`config.mk`:
```
export PLATFORM = asap7
export DESIGN_NAME = usrt_result_tx_flat
export DESIGN_NICKNAME = d
export VERILOG_FILES = /design/src/rtl/usrt_result_tx_if.sv /design/src/rtl/usrt_result_tx.sv /design/src/flat_wrapper.sv
export SDC_FILE = /design/constraint.sdc
export NUM_CORES = 1
export LEC_CHECK = 0
export ABC_AREA = 0
export BUFFER_PORTS_ARGS = -buffer_cell BUFx2_ASAP7_75t_R
export CORE_MARGIN = 2
export CORE_UTILIZATION = 55
export CORNER = BC
export CTS_CLUSTER_SIZE = 10
export DETAILED_ROUTE_END_ITERATION = 6
export GPL_TIMING_DRIVEN = 0
export PLACE_DENSITY = 0.75
export SYNTH_ARGS = -nofsm -noshare
export SYNTH_HDL_FRONTEND = slang
export SYNTH_SLANG_ARGS = --single-unit
```
`constraint.sdc`:
```
# times in ps, capacitances in fF
create_clock -name clk16M -period 240 [get_ports clk16M]
set_clock_uncertainty 20 [all_clocks]
set_input_delay 0 -clock clk16M [delete_from_list [all_inputs] [get_ports clk16M]]
set_output_delay 0 -clock clk16M [all_outputs]
set_load 5 [all_outputs]
```
`src/rtl/usrt_result_tx_if.sv`:
```
// Request/response bundle between the result source and the serial result transmitter.
// The master side issues start with the payload; the slave side returns the serial link and status.
interface usrt_result_tx_if;
  localparam int unsigned RES_W = 16;
  localparam int unsigned CMD_W = 4;

  logic             start;
  logic [RES_W-1:0] result;
  logic [CMD_W-1:0] cmd;
  logic             err;
  logic             usrt_clk;
  logic             usrt_tx;
  logic             busy;
  logic             done;

  modport master (
    output start, result, cmd, err,
    input  usrt_clk, usrt_tx, busy, done
  );

  modport slave (
    input  start, result, cmd, err,
    output usrt_clk, usrt_tx, busy, done
  );
endinterface

```
`src/rtl/usrt_result_tx.sv`:
```
// Serial result transmitter: latches result/cmd/err on start and sends a 5-byte frame
// (header, flags+cmd, result hi, result lo, xor checksum) MSB first over a clock+data link.
module usrt_result_tx #(
  parameter int unsigned CLK_DIV = 8,
  parameter logic [7:0]  HEADER  = 8'hA5
) (
  input  logic             clk16M,
  input  logic             rst,
  usrt_result_tx_if.slave  bus
);

  localparam int unsigned DIV_W  = 8;
  localparam int unsigned BYTE_W = 8;
  localparam logic [DIV_W-1:0] DIV_LAST = DIV_W'(CLK_DIV - 1);

  typedef enum logic [1:0] {
    IDLE  = 2'd0,
    LOAD  = 2'd1,
    SHIFT = 2'd2,
    GAP   = 2'd3
  } state_t;

  state_t               state;
  logic [15:0]          lat_result;
  logic [3:0]           lat_cmd;
  logic                 lat_err;
  logic [4*BYTE_W-1:0]  pend;
  logic [BYTE_W-1:0]    sh;
  logic [DIV_W-1:0]     div;
  logic [2:0]           bit_cnt;
  logic [2:0]           byte_cnt;
  logic                 gap_half;
  logic                 uclk;
  logic                 tx;
  logic                 busy;
  logic                 done;

  logic [BYTE_W-1:0]    b1_c;
  logic [BYTE_W-1:0]    b2_c;
  logic [BYTE_W-1:0]    b3_c;
  logic [BYTE_W-1:0]    b4_c;
  logic                 tick_c;

  // Frame bytes after the header, built from the latched payload
  assign b1_c   = {lat_err, 3'b000, lat_cmd};
  assign b2_c   = lat_result[15:8];
  assign b3_c   = lat_result[7:0];
  assign b4_c   = HEADER ^ b1_c ^ b2_c ^ b3_c;
  assign tick_c = (div == DIV_LAST);

  assign bus.usrt_clk = uclk;
  assign bus.usrt_tx  = tx;
  assign bus.busy     = busy;
  assign bus.done     = done;

  always_ff @(posedge clk16M or negedge rst) begin
    if (!rst) begin
      state      <= IDLE;
      lat_result <= '0;
      lat_cmd    <= '0;
      lat_err    <= 1'b0;
      pend       <= '0;
      sh         <= '0;
      div        <= '0;
      bit_cnt    <= '0;
      byte_cnt   <= '0;
      gap_half   <= 1'b0;
      uclk       <= 1'b1;
      tx         <= 1'b1;
      busy       <= 1'b0;
      done       <= 1'b0;
    end else begin
      done <= 1'b0;
      case (state)
        IDLE: begin
          if (bus.start) begin
            lat_result <= bus.result;
            lat_cmd    <= bus.cmd;
            lat_err    <= bus.err;
            state      <= LOAD;
          end
        end

        LOAD: begin
          sh       <= HEADER;
          pend     <= {b1_c, b2_c, b3_c, b4_c};
          div      <= '0;
          bit_cnt  <= '0;
          byte_cnt <= '0;
          busy     <= 1'b1;
          state    <= SHIFT;
        end

        SHIFT: begin
          div <= tick_c ? '0 : div + DIV_W'(1);
          if (tick_c) begin
            uclk <= ~uclk;
            if (uclk) begin
              // Falling edge: present the next bit for a full usrt_clk period
              tx <= sh[BYTE_W-1];
              sh <= {sh[BYTE_W-2:0], 1'b0};
            end else if (bit_cnt == 3'd7) begin
              // Rising edge closing a byte: queue the next one with no gap
              bit_cnt <= '0;
              if (byte_cnt == 3'd4) begin
                gap_half <= 1'b0;
                state    <= GAP;
              end else begin
                sh       <= pend[4*BYTE_W-1 -: BYTE_W];
                pend     <= {pend[3*BYTE_W-1:0], BYTE_W'(0)};
                byte_cnt <= byte_cnt + 3'd1;
              end
            end else begin
              bit_cnt <= bit_cnt + 3'd1;
            end
          end
        end

        GAP: begin
          div <= tick_c ? '0 : div + DIV_W'(1);
          if (tick_c) begin
            // Data returns high where the next falling edge would have been
            if (!gap_half) begin
              tx       <= 1'b1;
              gap_half <= 1'b1;
            end else begin
              busy  <= 1'b0;
              done  <= 1'b1;
              state <= IDLE;
            end
          end
        end

        default: state <= IDLE;
      endcase
    end
  end

endmodule

```
`src/flat_wrapper.sv`:
```
// flat-port wrapper written by rule: the top's interface ports become plain ports
module usrt_result_tx_flat 
#(
  parameter int unsigned CLK_DIV = 8,
  parameter logic [7:0]  HEADER  = 8'hA5
)
  (clk16M, rst, bus_start, bus_result, bus_cmd, bus_err, bus_usrt_clk, bus_usrt_tx, bus_busy, bus_done);
  usrt_result_tx_if bus_i ();
  input  logic clk16M;
  input  logic rst;
  input wire logic [$bits(bus_i.start)-1:0] bus_start;
  input wire logic [$bits(bus_i.result)-1:0] bus_result;
  input wire logic [$bits(bus_i.cmd)-1:0] bus_cmd;
  input wire logic [$bits(bus_i.err)-1:0] bus_err;
  output wire logic [$bits(bus_i.usrt_clk)-1:0] bus_usrt_clk;
  output wire logic [$bits(bus_i.usrt_tx)-1:0] bus_usrt_tx;
  output wire logic [$bits(bus_i.busy)-1:0] bus_busy;
  output wire logic [$bits(bus_i.done)-1:0] bus_done;
  assign bus_i.start = bus_start;
  assign bus_i.result = bus_result;
  assign bus_i.cmd = bus_cmd;
  assign bus_i.err = bus_err;
  assign bus_usrt_clk = bus_i.usrt_clk;
  assign bus_usrt_tx = bus_i.usrt_tx;
  assign bus_busy = bus_i.busy;
  assign bus_done = bus_i.done;
  usrt_result_tx #(.CLK_DIV(CLK_DIV), .HEADER(HEADER)) u_core (.clk16M(clk16M), .rst(rst), .bus(bus_i));
endmodule
```
# Yosys cells after proc, flatten, opt, wreduce, memory -nomap -nowiden
# Cells that the tools add are included.
[word_totals]
reg_bits = 82
in_bits = 24
wordCells = 100
[op_classes]
addsub = 3
eq_ne = 18
mux = 46
bitwise_logic = 4
n_reduce_logical = 15
[ops]
columns = ["op", "count"]
rows = [
  ["32-bit two-way mux", 4],
  ["32-bit case mux with 2 select lines", 1],
  ["8-bit two-way mux", 5],
  ["8-bit case mux with 2 select lines", 2],
  ["3-bit two-way mux", 7],
  ["8-bit XOR", 2],
  ["1-bit two-way mux", 14],
  ["2-bit two-way mux", 7],
  ["2-bit by 1-bit != test with 1-bit output (second input constant)", 6],
  ["3-bit case mux with 2 select lines", 2],
  ["5-bit AND reduction", 2],
  ["8-bit by 1-bit adder with 8-bit output (second input constant)", 1],
  ["8-bit by 3-bit == test with 1-bit output (second input constant)", 1],
  ["2-bit != test (second input constant)", 4],
  ["2-bit case mux with 4 select lines", 1],
  ["2-bit nonzero test", 4],
  ["7-bit AND reduction", 1],
  ["3-bit by 1-bit adder with 3-bit output (second input constant)", 2],
  ["3-bit == test (second input constant)", 2],
  ["1-bit case mux with 2 select lines", 3],
  ["3-bit AND reduction", 2],
  ["6-bit AND reduction", 1],
  ["2-bit == test (second input constant)", 2],
  ["4-bit NOT", 1],
  ["8 further kinds", 9],
]

# Depth between registers and ports, before layout
# Gate-level depths: netlist of run 1.
[logic_depth]
word_depth = 6
ltp_mapped = 8
ltp_nobuf = 5

# Worst setup path before layout of run 1
# Ideal clock, no wire load.
[synth_path]
path_kind = "flip-flop to flip-flop"
startpoint = "reg u_core.uclk, in the netlist u_core.bus.usrt_clk"
endpoint = "reg u_core.pend[12]"
setup_time_ps = 14.6
arrival_time_ps = 185.1
required_ps = 205.4
path_slack_ps = 20.2
stages_incl_launch_ff = 8
period_less_slack_ps = 219.8
cell_sequence = "DFFASRHQNx1 -> INVx2 -> OR3x1 -> OA31x2 -> BUFx6f -> BUFx12f -> AOI211x1 -> AO21x2"
[synth_between]
elab_chain_cells = 2
[synth_lines]
columns = ["element", "line", "rtl"]
rows = [
  ["from (decl)", "usrt_result_tx.sv:33", "logic uclk;"],
  ["from (signal assigned)", "usrt_result_tx.sv:97", "uclk <= ~uclk;"],
  ["2-bit != test (no line)", "n/a", ""],
  ["5-bit AND reduction (no line)", "n/a", ""],
  ["to (signal assigned)", "usrt_result_tx.sv:86", "pend <= {b1_c, b2_c, b3_c, b4_c};"],
  ["to (signal assigned)", "usrt_result_tx.sv:110", "pend <= {pend[3*BYTE_W-1:0], BYTE_W'(0)};"],
  ["to (decl)", "usrt_result_tx.sv:27", "logic [4*BYTE_W-1:0] pend;"],
]
# No other way between the ends.
# A chain may end at the register's enable or synchronous reset.

# Worst setup path after layout of run 1
[layout_path]
startpoint = "reg u_core.div[4]"
endpoint = "reg u_core.state[0]"
[layout_between]
elab_chain_cells = 3
word_cells_on_any_way = 4
[layout_lines]
columns = ["element", "line", "rtl"]
rows = [
  ["from (decl)", "usrt_result_tx.sv:29", "logic [DIV_W-1:0] div;"],
  ["from (signal assigned)", "usrt_result_tx.sv:95", "div <= tick_c ? '0 : div + DIV_W'(1);"],
  ["from (signal assigned)", "usrt_result_tx.sv:120", "div <= tick_c ? '0 : div + DIV_W'(1);"],
  ["8-bit by 3-bit == test with 1-bit output *", "usrt_result_tx.sv:49", "assign tick_c = (div == DIV_LAST);"],
  ["2-bit by 1-bit != test with 1-bit output (no line)", "n/a", ""],
  ["7-bit AND reduction (no line) *", "n/a", ""],
  ["to (signal assigned)", "usrt_result_tx.sv:58", "state <= IDLE;"],
  ["to (signal assigned)", "usrt_result_tx.sv:80", "state <= LOAD;"],
  ["to (signal assigned)", "usrt_result_tx.sv:91", "state <= SHIFT;"],
  ["to (decl)", "usrt_result_tx.sv:23", "state_t state;"],
]
# Every way passes the cells marked *; elsewhere a longest branch is shown, timed or not.

==> results of run 1 <==
## kinds of logic (layout without fill, tap and decap cells)
| group | after synthesis | count (layout) | share of synthesized area, % |
|---|---|---|---|
| compound gates | 127 | 127 | 22.72 |
| simple gates | 116 | 116 | 17.41 |
| flops | 82 | 82 | 48.98 |
| buf+inv | 71 | 227 | 7.282 |
| xor+xnor | 14 | 14 | 3.538 |
| other cells | 1 | 82 | 0.06892 |
## stage by stage
step	total power, W	std cells
floorplan	0.001997	492
global placement	0.002128	597
detailed placement	0.002145	597
CTS	0.002528	723
global route	0.002630	726
finish	0.002556	726
## worst reg2reg max path, stage delays in order (launching register included)
cell	delay, ps
DFFASRHQNx1	50
AND4x2	39
AND3x2	31
AND4x1	29
AO21x1	14
BUFx2	13
AO21x1	13
BUFx2	13
## path summary, 6_finish.rpt
check | startpoint | end | slack [ps] | cells past startpoint
setup reg to reg | u_core.div[4]$_DFFE_PN0P_ | u_core.state[0]$_DFFE_PN0P_ | 5 | 7
hold reg to reg | u_core.sh[6]$_DFFE_PN0P_ | u_core.sh[6]$_DFFE_PN0P_ | 19 | 1
setup / recovery | u_core.div[4]$_DFFE_PN0P_ | u_core.state[0]$_DFFE_PN0P_ | 5 | 7
max in group asynchronous | rst | u_core.bus.usrt_clk$_DFFE_PN1P_ | 110 | 2
min in group clk16M | bus_cmd[0] | u_core.lat_cmd[0]$_DFFE_PN0P_ | 4 | 7
hold / removal | rst | u_core.bit_cnt[2]$_DFFE_PN0P_ | -16 | 2
## sequential cells by signal, summed over array words and instances, names as in the netlist
register and flops:
u_core.pend 32, u_core.lat_result 16, u_core.div 8, u_core.sh 8, u_core.lat_cmd 4, u_core.bit_cnt 3, u_core.byte_cnt 3, u_core.state 2
u_core.bus.busy 1, u_core.bus.done 1, u_core.bus.usrt_clk 1, u_core.bus.usrt_tx 1, u_core.gap_half 1, u_core.lat_err 1
## metal layers
layer | global-route usage, % | wire length (um)
M7 | 0 | 0
M2 | 17.06 | 480
M4 | 1.909 | 131
M6 | 0 | 0
M3 | 16.26 | 676
M5 | 2.217 | 35
## layout make-up
cell class                      count  area share [%]
Sequential cell                    82           38.21
Timing Repair Buffer              140           12.60
Buffer                             24           3.118
Clock buffer                       15           2.115
Tie cell                           82           4.409
Multi-Input combinational cell    257           34.09
Clock inverter                      1         0.08961
Inverter                           47           2.581
Tap cell                           78           2.796
## power by group
group / switching [W] / internal, W / total [W]
combinational: 0.000573 / 0.000659 / 0.00123
clock: 0.000172 / 0.000173 / 0.000345
sequential: 0.000200 / 0.000779 / 0.000979
## timing repair
action | 4_1_cts | 5_1_grt
setup buffers | 0 | 3
cloned | 0 | 0
hold endpoints to repair | 58 | 0
resized for setup | 1 | 1
endpoints found under the setup margin | 6 | 20
hold buffers | 110 | 0
## cell usage in the layout (no fill, tap or decap), types with 3 or more instances in the layout
cell type	instances
INVx2	3
AO21x1	52
XOR2x2	6
XNOR2x2	8
AND4x1	5
BUFx2	152
AND3x1	15
AO21x2	18
BUFx6f	4
OAI21x1	14
OA21x2	5
AND2x2	31
INVx1	44
BUFx3	8
TIEHIx1	82
NOR2x1	29
AOI21x1	4
OA211x2	5
DFFASRHQNx1	82
OR4x1	4
AOI211x1	21
OR3x1	15
NAND2x1	7
BUFx4	9
==> summary.md, run 1 <==
| Metric | Value |
|---|---|
| Clk slew on worst S/H paths | `18 ps` |
| CP required | `253 ps` |
| Yosys reg bits | `82` |
| Final Setup Violations | `0` |
| Reg area | `31.08 um^2` |
| Worst EP arrival | `249 ps` |
| Footprint of the multi-input gates | `27.73 um^2` |
| Clock sink total | `82` |
| Latest clock arrival within the worst-skew pair | `47 ps` |
| Max Freq | `4.250 GHz` |
| Power per cell area | `31420 nW/um^2` |
| Synth warn | `1` |
| Top cells by area, synth | `DFFASRHQNx1, AO21x1, AOI211x1, AND2x2, NOR2x1` |
| Die width | `14.74 um` |
| Core area | `112.0 um^2` |
| H-tree Lvls | `3` |
| Violated checks | `hold timing` |
| Min cycle time layout | `235.3 ps` |
| RSZ-0062 raised after global routing | `false` |
| Status | `finished with violations` |
| Critical path class | `reg2reg` |
| VDD IR max | `0.01348 V` |
| Post-route setup slack | `4.693 ps` |
| Commonest cells in the netlist | `DFFASRHQNx1, AO21x1, INVx1` |
| Io pins | `28` |
| Post-synth cell types | `39` |
| Diodes inserted | `0` |
| Largest net degree at the start of global routing | `83` |
| Worst Path Buf+Inv | `2` |
| Die Area | `217.3 um^2` |
| Clock Tree Buf Depth | `2` |
| Fin Hold WS | `-16.09 ps` |
| Final HPWL from detailed placement | `831.5 um` |
| Worst slew margin | `4.284%` |
| Row cnt | `39` |
| GRT Overall Usage | `7.704%` |
| Final Util | `72.63%` |
| Register area share after synthesis | `48.98%` |
| DP Worst Slack | `3.037 ps` |
| Worst min path class | `in2async` |
| TritonCTS clock tree | `done` |
| Final WL | `1324 um` |
| Largest area contributor in the netlist | `DFFASRHQNx1` |
| Setup crit start kind | `flip-flop` |
| Setup TNS | `0 ps` |
| Pleak | `40.07 nW` |
| Ratio of cells with drive above 1 in the final layout | `41.05%` |
| Vias | `4815` |
| Synthesized area | `63.47 um^2` |
| I/O Buffers | `27` |
| Final Hold Viols | `10` |
| Ys flop type | `DFFASRHQNx1` |
| Area delta synth->final | `28.19%` |
| Critical path's slowest cell | `DFFASRHQNx1` |
| Worst Path Max Fanout | `5` |
| First drt pass iteration count | `2` |
| Mean Syn Cell Area | `0.1544 um^2` |
| Synth top area share | `48.98%` |
| Global-route wire length before repair | `2187 um` |
| Top-count cell post-synth | `DFFASRHQNx1` |
| Die H | `14.74 um` |
| Finished layout cell area | `81.36 um^2` |
| Overflow after GRT | `0` |
| Filler cells | `519` |
| Number of global-route vias before repair | `4490` |
| Crit path capture type | `flip-flop` |
| Placed cell area | `71.25 um^2` |
| DRC | `0` |
| Clk root buf | `BUFx4` |
| Async SR Flop Fraction | `100.0%` |
| Initial DRC count | `113` |
| Vias/cell | `6.632` |
| CTS buffer count | `9` |
| Critical path cell sequence | `AND4x2, AND3x2, AND4x1, AO21x1, BUFx2, AO21x1, BUFx2` |
| Final Max Tran Viols | `0` |
| Synthesized instance count | `411` |
| Initial Util | `56.66%` |
| Worst Max-Slew Pin Slew | `306.3 ps` |
| Delay-heaviest family, CP | `simple AND/OR/NAND/NOR gates` |
| Nets | `667` |
| Final period utilization | `98.04%` |
| Gpl congestion | `0.5490` |
| Wire per inst | `1.824 um` |
| Routed Antenna Nets | `0` |
| Max-cap violation count | `0` |
| Max stage delay on crit path | `50 ps` |
No activity file was read; power rests on OpenSTA's default activity.
==> run 2, diff against run 1 <==
--- a/config.mk
+++ b/config.mk
@@ -14,6 +14,7 @@
 export DETAILED_ROUTE_END_ITERATION = 6
 export GPL_TIMING_DRIVEN = 0
 export PLACE_DENSITY = 0.75
+export SETUP_SLACK_MARGIN = 5.0
 export SYNTH_ARGS = -nofsm -noshare
 export SYNTH_HDL_FRONTEND = slang
 export SYNTH_SLANG_ARGS = --single-unit
==> run 2 against run 1 <==
  * Core utilization rose by 0.078 points
  * Routed wire length fell by 0.15%
  * Register-to-register slack improved by 5 ps
  * Critical path depth fell by 1
  * Total power rose by 0.17%
  * Global-route usage did not move
  * Final cell count rose by 0.14%
  * Combinational power barely moved
  * The flow still finishes with violations (hold timing)
==> summary.md, run 2 (synthesized netlist as in run 1, its figures left out) <==
| Metric | Value |
|---|---|
| Worst min path class | `in2async` |
| Overflow after GRT | `0 (unchanged)` |
| Clk slew on worst S/H paths | `19 ps (about the same)` |
| Power per cell area | `31440 nW/um^2 (about the same)` |
| Latest clock arrival within the worst-skew pair | `48 ps (about the same)` |
| Setup TNS | `0 ps (unchanged)` |
| Diodes inserted | `0 (unchanged)` |
| Vias | `4814 (-0.021%)` |
| Status | `finished with violations` |
| Final Hold Viols | `7 (-3)` |
| CTS buffer count | `9 (unchanged)` |
| Die Area | `217.3 um^2 (unchanged)` |
| Global-route wire length before repair | `2188 um (about the same)` |
| H-tree Lvls | `3 (unchanged)` |
| Worst Path Max Fanout | `10 (+5)` |
| Commonest cells after routing, fill and taps aside | `BUFx2, DFFASRHQNx1, TIEHIx1` |
| Final HPWL from detailed placement | `831.5 um (unchanged)` |
| Max Freq | `4.347 GHz (+2.3%)` |
| I/O Buffers | `27 (unchanged)` |
| FF-to-FF Start | `u_core.div[6]$_DFFE_PN0P_` |
| Worst slew margin | `6.196% (+1.9 points)` |
| Initial DRC count | `134 (+19%)` |
| Fin Hold WS | `-12.79 ps (+3.304 ps)` |
| Max FFs per register | `32 (unchanged)` |
| Most common cell after layout, fill and taps aside | `BUFx2` |
| Worst EP arrival | `244 ps (-4 ps)` |
| Final WL | `1322 um (-0.15%)` |
| Die H | `14.74 um (unchanged)` |
| DRC | `0 (unchanged)` |
| TritonCTS clock tree | `done` |
| GRT Overall Usage | `7.704% (unchanged)` |
| Clock sink total | `82 (unchanged)` |
| First drt pass iteration count | `2 (unchanged)` |
| Core area | `112.0 um^2 (unchanged)` |
| Critical path class | `reg2reg` |
| Max-cap violation count | `0 (unchanged)` |
| CP required | `254 ps (about the same)` |
| Final Setup Violations | `0 (unchanged)` |
| Pleak | `40.11 nW (+0.11%)` |
| Filler cells | `522 (+0.58%)` |
| Routed Antenna Nets | `0 (unchanged)` |
| Largest regs | `u_core.pend x32, u_core.lat_result x16` |
| Violated checks | `hold timing` |
| Row cnt | `39 (unchanged)` |
| Setup crit start kind | `flip-flop` |
| Final Max Tran Viols | `0 (unchanged)` |
| Worst Max-Slew Pin Slew | `300.2 ps (-6.120 ps)` |
| CP startpoint | `u_core.div[6]$_DFFE_PN0P_` |
| Critical path cell sequence | `AND4x2, NAND3x2, OA31x2, BUFx6f, BUFx3, AO21x2` |
| Biggest register | `u_core.pend` |
| Critical path's slowest cell | `DFFASRHQNx1` |
| Wire per inst | `1.818 um (-0.29%)` |
| Clock Tree Buf Depth | `2 (unchanged)` |
| Final period utilization | `95.86% (-2.2 points)` |
| Die width | `14.74 um (unchanged)` |
| Nets | `668 (+0.15%)` |
| Area delta synth->final | `28.32%` |
| Largest net degree at the start of global routing | `83 (unchanged)` |
| Gpl congestion | `0.5490 (unchanged)` |
| Clk root buf | `BUFx4` |
| Ratio of cells with drive above 1 in the final layout | `41.14% (+0.091 points)` |
| Vias/cell | `6.622 (-0.16%)` |
| Min cycle time layout | `230.1 ps (-5.255 ps)` |
| Io pins | `28 (unchanged)` |
| VDD IR max | `0.01353 V (+0.41%)` |
| Max stage delay on crit path | `54 ps (+4 ps)` |
| Initial Util | `56.66% (unchanged)` |
| RSZ-0062 raised after global routing | `false` |
| Crit path capture type | `flip-flop` |
| Number of global-route vias before repair | `4489 (-0.022%)` |
## run 2: changes by cell type in the layout (fill, tap and decap cells not counted)
cell    before  now
AND3x1      15   16
OR3x2        0    1
BUFx3        8    9
OR3x1       15   14
AND3x2       1    0
## run 2: through the flow
stage,setup slack [ps],utilization (%),area (um^2),instances,total power [W]
detailed placement,3.037,63.61,71.25,597,0.002145
floorplan,20.23,-,67.01,492,0.001997
CTS,7.135,72.46,81.17,724,0.002529
finish,9.948,72.71,81.44,727,0.002560
global placement,2.322,63.61,71.25,597,0.002128
global route,4.950,72.71,81.44,727,0.002634
## run 2: power by group
group | leakage (nW) | total [W] | internal, W | switching (W)
Clock | 1.40 | 0.000344 | 0.000173 | 0.000172
Combinational | 29.5 | 0.00124 | 0.000663 | 0.000575
Sequential | 9.22 | 0.000978 | 0.000779 | 0.000199
Total | 40.1 | 0.00256 | 0.00161 | 0.000946
## run 2: layer usage
metal	up-vias	wire length [um]	global-route usage, %
M1	1772	-	-
M2	2693	479	17.01
M3	310	675	16.23
M4	39	131	2.001
M5	0	35	2.217
M6	0	0	0
M7	-	0	0
## run 2: layout make-up
type | count | area [um^2] | share of cell area (%)
Timing Repair Buffer | 141 | 10.34 | 12.69
Tap cell | 78 | 2.274 | 2.793
Inverter | 47 | 2.100 | 2.578
Clock buffer | 15 | 1.720 | 2.112
Clock inverter | 1 | 0.07290 | 0.08951
Multi-Input combinational cell | 257 | 27.73 | 34.05
Tie cell | 82 | 3.587 | 4.404
Sequential cell | 82 | 31.08 | 38.17
Buffer | 24 | 2.537 | 3.115
## run 2: final timing paths
check | depth (start not counted) | slack, ps | endpoint
worst max-delay path | 6 | 10 | u_core.pend[17]$_DFFE_PN0P_
worst min-delay path | 2 | -13 | u_core.bit_cnt[2]$_DFFE_PN0P_
worst max register to register | 6 | 10 | u_core.pend[17]$_DFFE_PN0P_
worst min register to register | 1 | 19 | u_core.sh[6]$_DFFE_PN0P_
max in group asynchronous | 2 | 112 | u_core.bus.usrt_clk$_DFFE_PN1P_
min in group clk16M | 7 | 4 | u_core.lat_cmd[0]$_DFFE_PN0P_
## run 2: worst max-delay path: cells and delay by family, from the launching register on
| kind | cells | cell delay, ps |
|---|---|---|
| DFF | 1 | 54 |
| and+or+nand+nor | 2 | 50 |
| AOI/OAI and AO/OA | 2 | 47 |
| buffers and inverters | 2 | 40 |
## run 2: what timing repair did
action | in CTS | in global routing
endpoints found under the setup margin | 20 | 20
setup buffers | 1 | 3
gates resized for setup | 1 | 1
hold buffers | 110 | 0
pin swaps | 0 | 1
cloned | 0 | 0
endpoints found under the hold margin | 58 | 0
==> run 3, diff against run 2 <==
--- a/config.mk
+++ b/config.mk
@@ -5,7 +5,7 @@
 export SDC_FILE = /design/constraint.sdc
 export NUM_CORES = 1
 export LEC_CHECK = 0
-export ABC_AREA = 0
+export ABC_AREA = 1
 export BUFFER_PORTS_ARGS = -buffer_cell BUFx2_ASAP7_75t_R
 export CORE_MARGIN = 2
 export CORE_UTILIZATION = 55
==> run 3 against run 2 <==
  * The run now ends clean
  * Sequential share of layout area down 3.2 points
  * Routed wire length up 14%
  * Die area up 5.7%
  * Setup slack improved by 3.6 ps
  * Non-clock buffer count increased by 16
  * Critical path type unchanged
==> summary.md, run 3 <==
| Metric | Value |
|---|---|
| Largest regs | `u_core.pend x32, u_core.lat_result x16` |
| Largest area contributor in the netlist | `DFFASRHQNx1` |
| Final period utilization | `94.35% (-1.5 points)` |
| Min cycle time layout | `226.4 ps (-3.620 ps)` |
| Core area | `119.6 um^2 (+6.7%)` |
| Filler cells | `535 (+2.5%)` |
| Reg area | `31.08 um^2 (unchanged)` |
| Clk slew on worst S/H paths | `18 ps (about the same)` |
| Footprint of the multi-input gates | `33.07 um^2 (+19%)` |
| Setup TNS | `0 ps (unchanged)` |
| Area delta synth->final | `29.72%` |
| Commonest cells after routing, fill and taps aside | `BUFx2, DFFASRHQNx1, TIEHIx1` |
| Gpl congestion | `0.5557 (+1.2%)` |
| Post-route setup slack | `13.57 ps (+3.620 ps)` |
| Worst Max-Slew Pin Slew | `296.5 ps (-3.638 ps)` |
| Final Max Tran Viols | `0 (unchanged)` |
| Worst EP arrival | `240 ps (-4 ps)` |
| Vias/cell | `6.404 (-3.3%)` |
| Post-synth cell types | `28 (-28%)` |
| Placed cell count | `669 (+12%)` |
| Routed Antenna Nets | `0 (unchanged)` |
| Vias | `5245 (+9.0%)` |
| Delay-heaviest family, CP | `simple AND/OR/NAND/NOR gates` |
| I/O Buffers | `26 (-3.7%)` |
| Max FFs per register | `32 (unchanged)` |
| Latest clock arrival within the worst-skew pair | `48 ps (about the same)` |
| Biggest register | `u_core.pend` |
| First drt pass iteration count | `4 (+2)` |
| M4 wire length | `130 um (-0.76%)` |
| Yosys reg bits | `82 (unchanged)` |
| H-tree Lvls | `3 (unchanged)` |
| CTS buffer count | `9 (unchanged)` |
| Die width | `15.15 um (+2.8%)` |
| Ratio of cells with drive above 1 in the final layout | `34.78% (-6.4 points)` |
| Max Freq | `4.416 GHz (+1.6%)` |
| Final HPWL from detailed placement | `920.9 um (+11%)` |
| Worst Path Max Fanout | `10 (unchanged)` |
| Wire per inst | `1.834 um (+0.85%)` |
| Mean Syn Cell Area | `0.1420 um^2 (-8.1%)` |
| Clock sink total | `82 (unchanged)` |
| Nets | `759 (+14%)` |
| Final Hold Viols | `0 (-7)` |
| Power per cell area | `36190 nW/um^2 (+15%)` |
| Most common cell after layout, fill and taps aside | `BUFx2` |
| Status | `complete, no violations` |
| Synth warn | `1 (unchanged)` |
| M2 wire length | `520 um (+8.6%)` |
| Worst Path Buf+Inv | `1 (-1)` |
| Largest net degree at the start of global routing | `83 (unchanged)` |
| Overflow after GRT | `0 (unchanged)` |
| Synthesized instance count | `482 (+17%)` |
| Row cnt | `40 (+2.6%)` |
| Top-count cell post-synth | `DFFASRHQNx1` |
| Pleak | `44.33 nW (+11%)` |
| Io pins | `28 (unchanged)` |
| Synth top area share | `45.42% (-3.6 points)` |
| Die H | `15.15 um (+2.8%)` |
| Power, Total | `0.003213 W (+25%)` |
| Worst slew margin | `7.333% (+1.1 points)` |
| Max-cap violation count | `0 (unchanged)` |
| DP Worst Slack | `-39.30 ps (-42.34 ps)` |
| RSZ-0062 raised after global routing | `false` |
| Async SR Flop Fraction | `100.0% (unchanged)` |
| Ys flop type | `DFFASRHQNx1` |
| Commonest cells in the netlist | `DFFASRHQNx1, OAI21x1, NAND2x1` |
| Critical path cell sequence | `NOR2x2, NAND2x1, NOR2x2, AOI21x1, BUFx3, OAI21x1, OAI21x1` |
| Routed wl M3 | `803 um (+19%)` |
| Critical path class | `reg2reg` |
| Final WL | `1502 um (+14%)` |
| Non-filler instance count after layout | `819 (+13%)` |
| Clock Tree Buf Depth | `2 (unchanged)` |
| Die Area | `229.6 um^2 (+5.7%)` |
| CP required | `254 ps (about the same)` |
| Number of global-route vias before repair | `4862 (+8.3%)` |
| Max stage delay on crit path | `53 ps (about the same)` |
| Worst min path class | `in2reg` |
| Initial Util | `57.24% (+0.59 points)` |
| Crit path capture type | `flip-flop` |
| Diodes inserted | `0 (unchanged)` |
| Setup crit start kind | `flip-flop` |
| Initial DRC count | `98 (-27%)` |
| Register area share after synthesis | `45.42% (-3.6 points)` |
| Synthesized area | `68.44 um^2 (+7.8%)` |
| DRC | `0 (unchanged)` |
| Clk root buf | `BUFx4` |
| TritonCTS clock tree | `done` |
| Global-route wire length before repair | `2395 um (+9.5%)` |
| GRT Overall Usage | `7.944% (+0.24 points)` |
| Critical path's slowest cell | `DFFASRHQNx1` |
| Top cells by area, synth | `DFFASRHQNx1, OAI21x1, NAND2x1, NOR2x1, OA21x2` |
| Final Setup Violations | `0 (unchanged)` |
| VDD IR max | `0.01678 V (+24%)` |
run 3: cell count changes after synthesis, sizes merged, moves of 7 or more:
cell and delta:
NAND2 +67, XNOR2 -7, NOR2 +11, AOI211 -21, INV +19, AOI21 +10, OA21 +23, AND2 -25
AO21 -41, OR3 -15, OAI21 +65
run 3: per-stage QoR:
| step | utilization, % | hold WS [ps] | cell area [um^2] |
|---|---|---|---|
| 2_1_floorplan | - | -45.79 | 72.08 |
| 3_3_place_gp | 63.83 | -3.600 | 76.31 |
| 3_5_place_dp | 63.83 | -3.491 | 76.31 |
| 4_1_cts | 72.88 | 0.3572 | 87.13 |
| 5_1_grt | 74.26 | 2.547 | 88.78 |
| 6_report | 74.26 | 2.271 | 88.78 |
run 3: per-layer routing:
metal	track usage, %	part of all wire [%]	up-vias
M7	0	0	-
M2	17.39	35	2877
M4	1.487	8.7	36
M1	-	-	1987
M3	17.23	53	345
M6	0	0	0
M5	2.376	3.1	0
run 3: kinds of logic after synthesis:
logic type             Yosys count  synth area share (%)
flip-flops                      82                 45.42
AND/OR/NAND/NOR                139                 18.85
AO/OA/AOI/OAI                  165                 26.84
buffers and inverters           86                 6.711
other                            1               0.06391
XOR/XNOR                         9                 2.109
run 3: area by class of cell:
cell class,instances,share of cell area (%)
buffer,20,1.905
clock buffer,14,2.020
clock inverter,1,0.08212
inverter,66,3.400
multi-input combinational,313,37.25
sequential,82,35.01
tap,80,2.628
tie,82,4.040
timing repair buffer,161,13.66
run 3: timing repair:
item,4_1_cts,5_1_grt
pin swaps,3,3
setup buffers,9,14
gates resized for setup,2,8
hold buffers,111,1
hold endpoints to repair,50,12
setup endpoints to repair,49,48
run 3: where the power goes:
group / switching [W] / internal, W
clock: 0.000174 / 0.000185
combinational: 0.00109 / 0.000771
sequential: 0.000175 / 0.000815
run 3: path summary, 6_finish.rpt:
kind,startpoint,cells after the start,end,slack [ps]
min in group asynchronous,rst,3,u_core.sh[2]$_DFFE_PN0P_,9
max in group asynchronous,rst,3,u_core.bus.usrt_tx$_DFFE_PN1P_,104
min reg2reg,u_core.bus.busy$_DFFE_PN0P_,1,u_core.bus.busy$_DFFE_PN0P_,18
min,bus_start,7,u_core.state[0]$_DFFE_PN0P_,2
max reg2reg,u_core.div[1]$_DFFE_PN0P_,7,u_core.pend[9]$_DFFE_PN0P_,14
max,u_core.div[1]$_DFFE_PN0P_,7,u_core.pend[9]$_DFFE_PN0P_,14
run 3: tightest hold or removal path, cell delays in order:
cell and delay, ps:
BUFx2 10, BUFx2 12, BUFx2 18, NOR2x1 9, BUFx2 13, AOI21x1 6
AO31x2 14
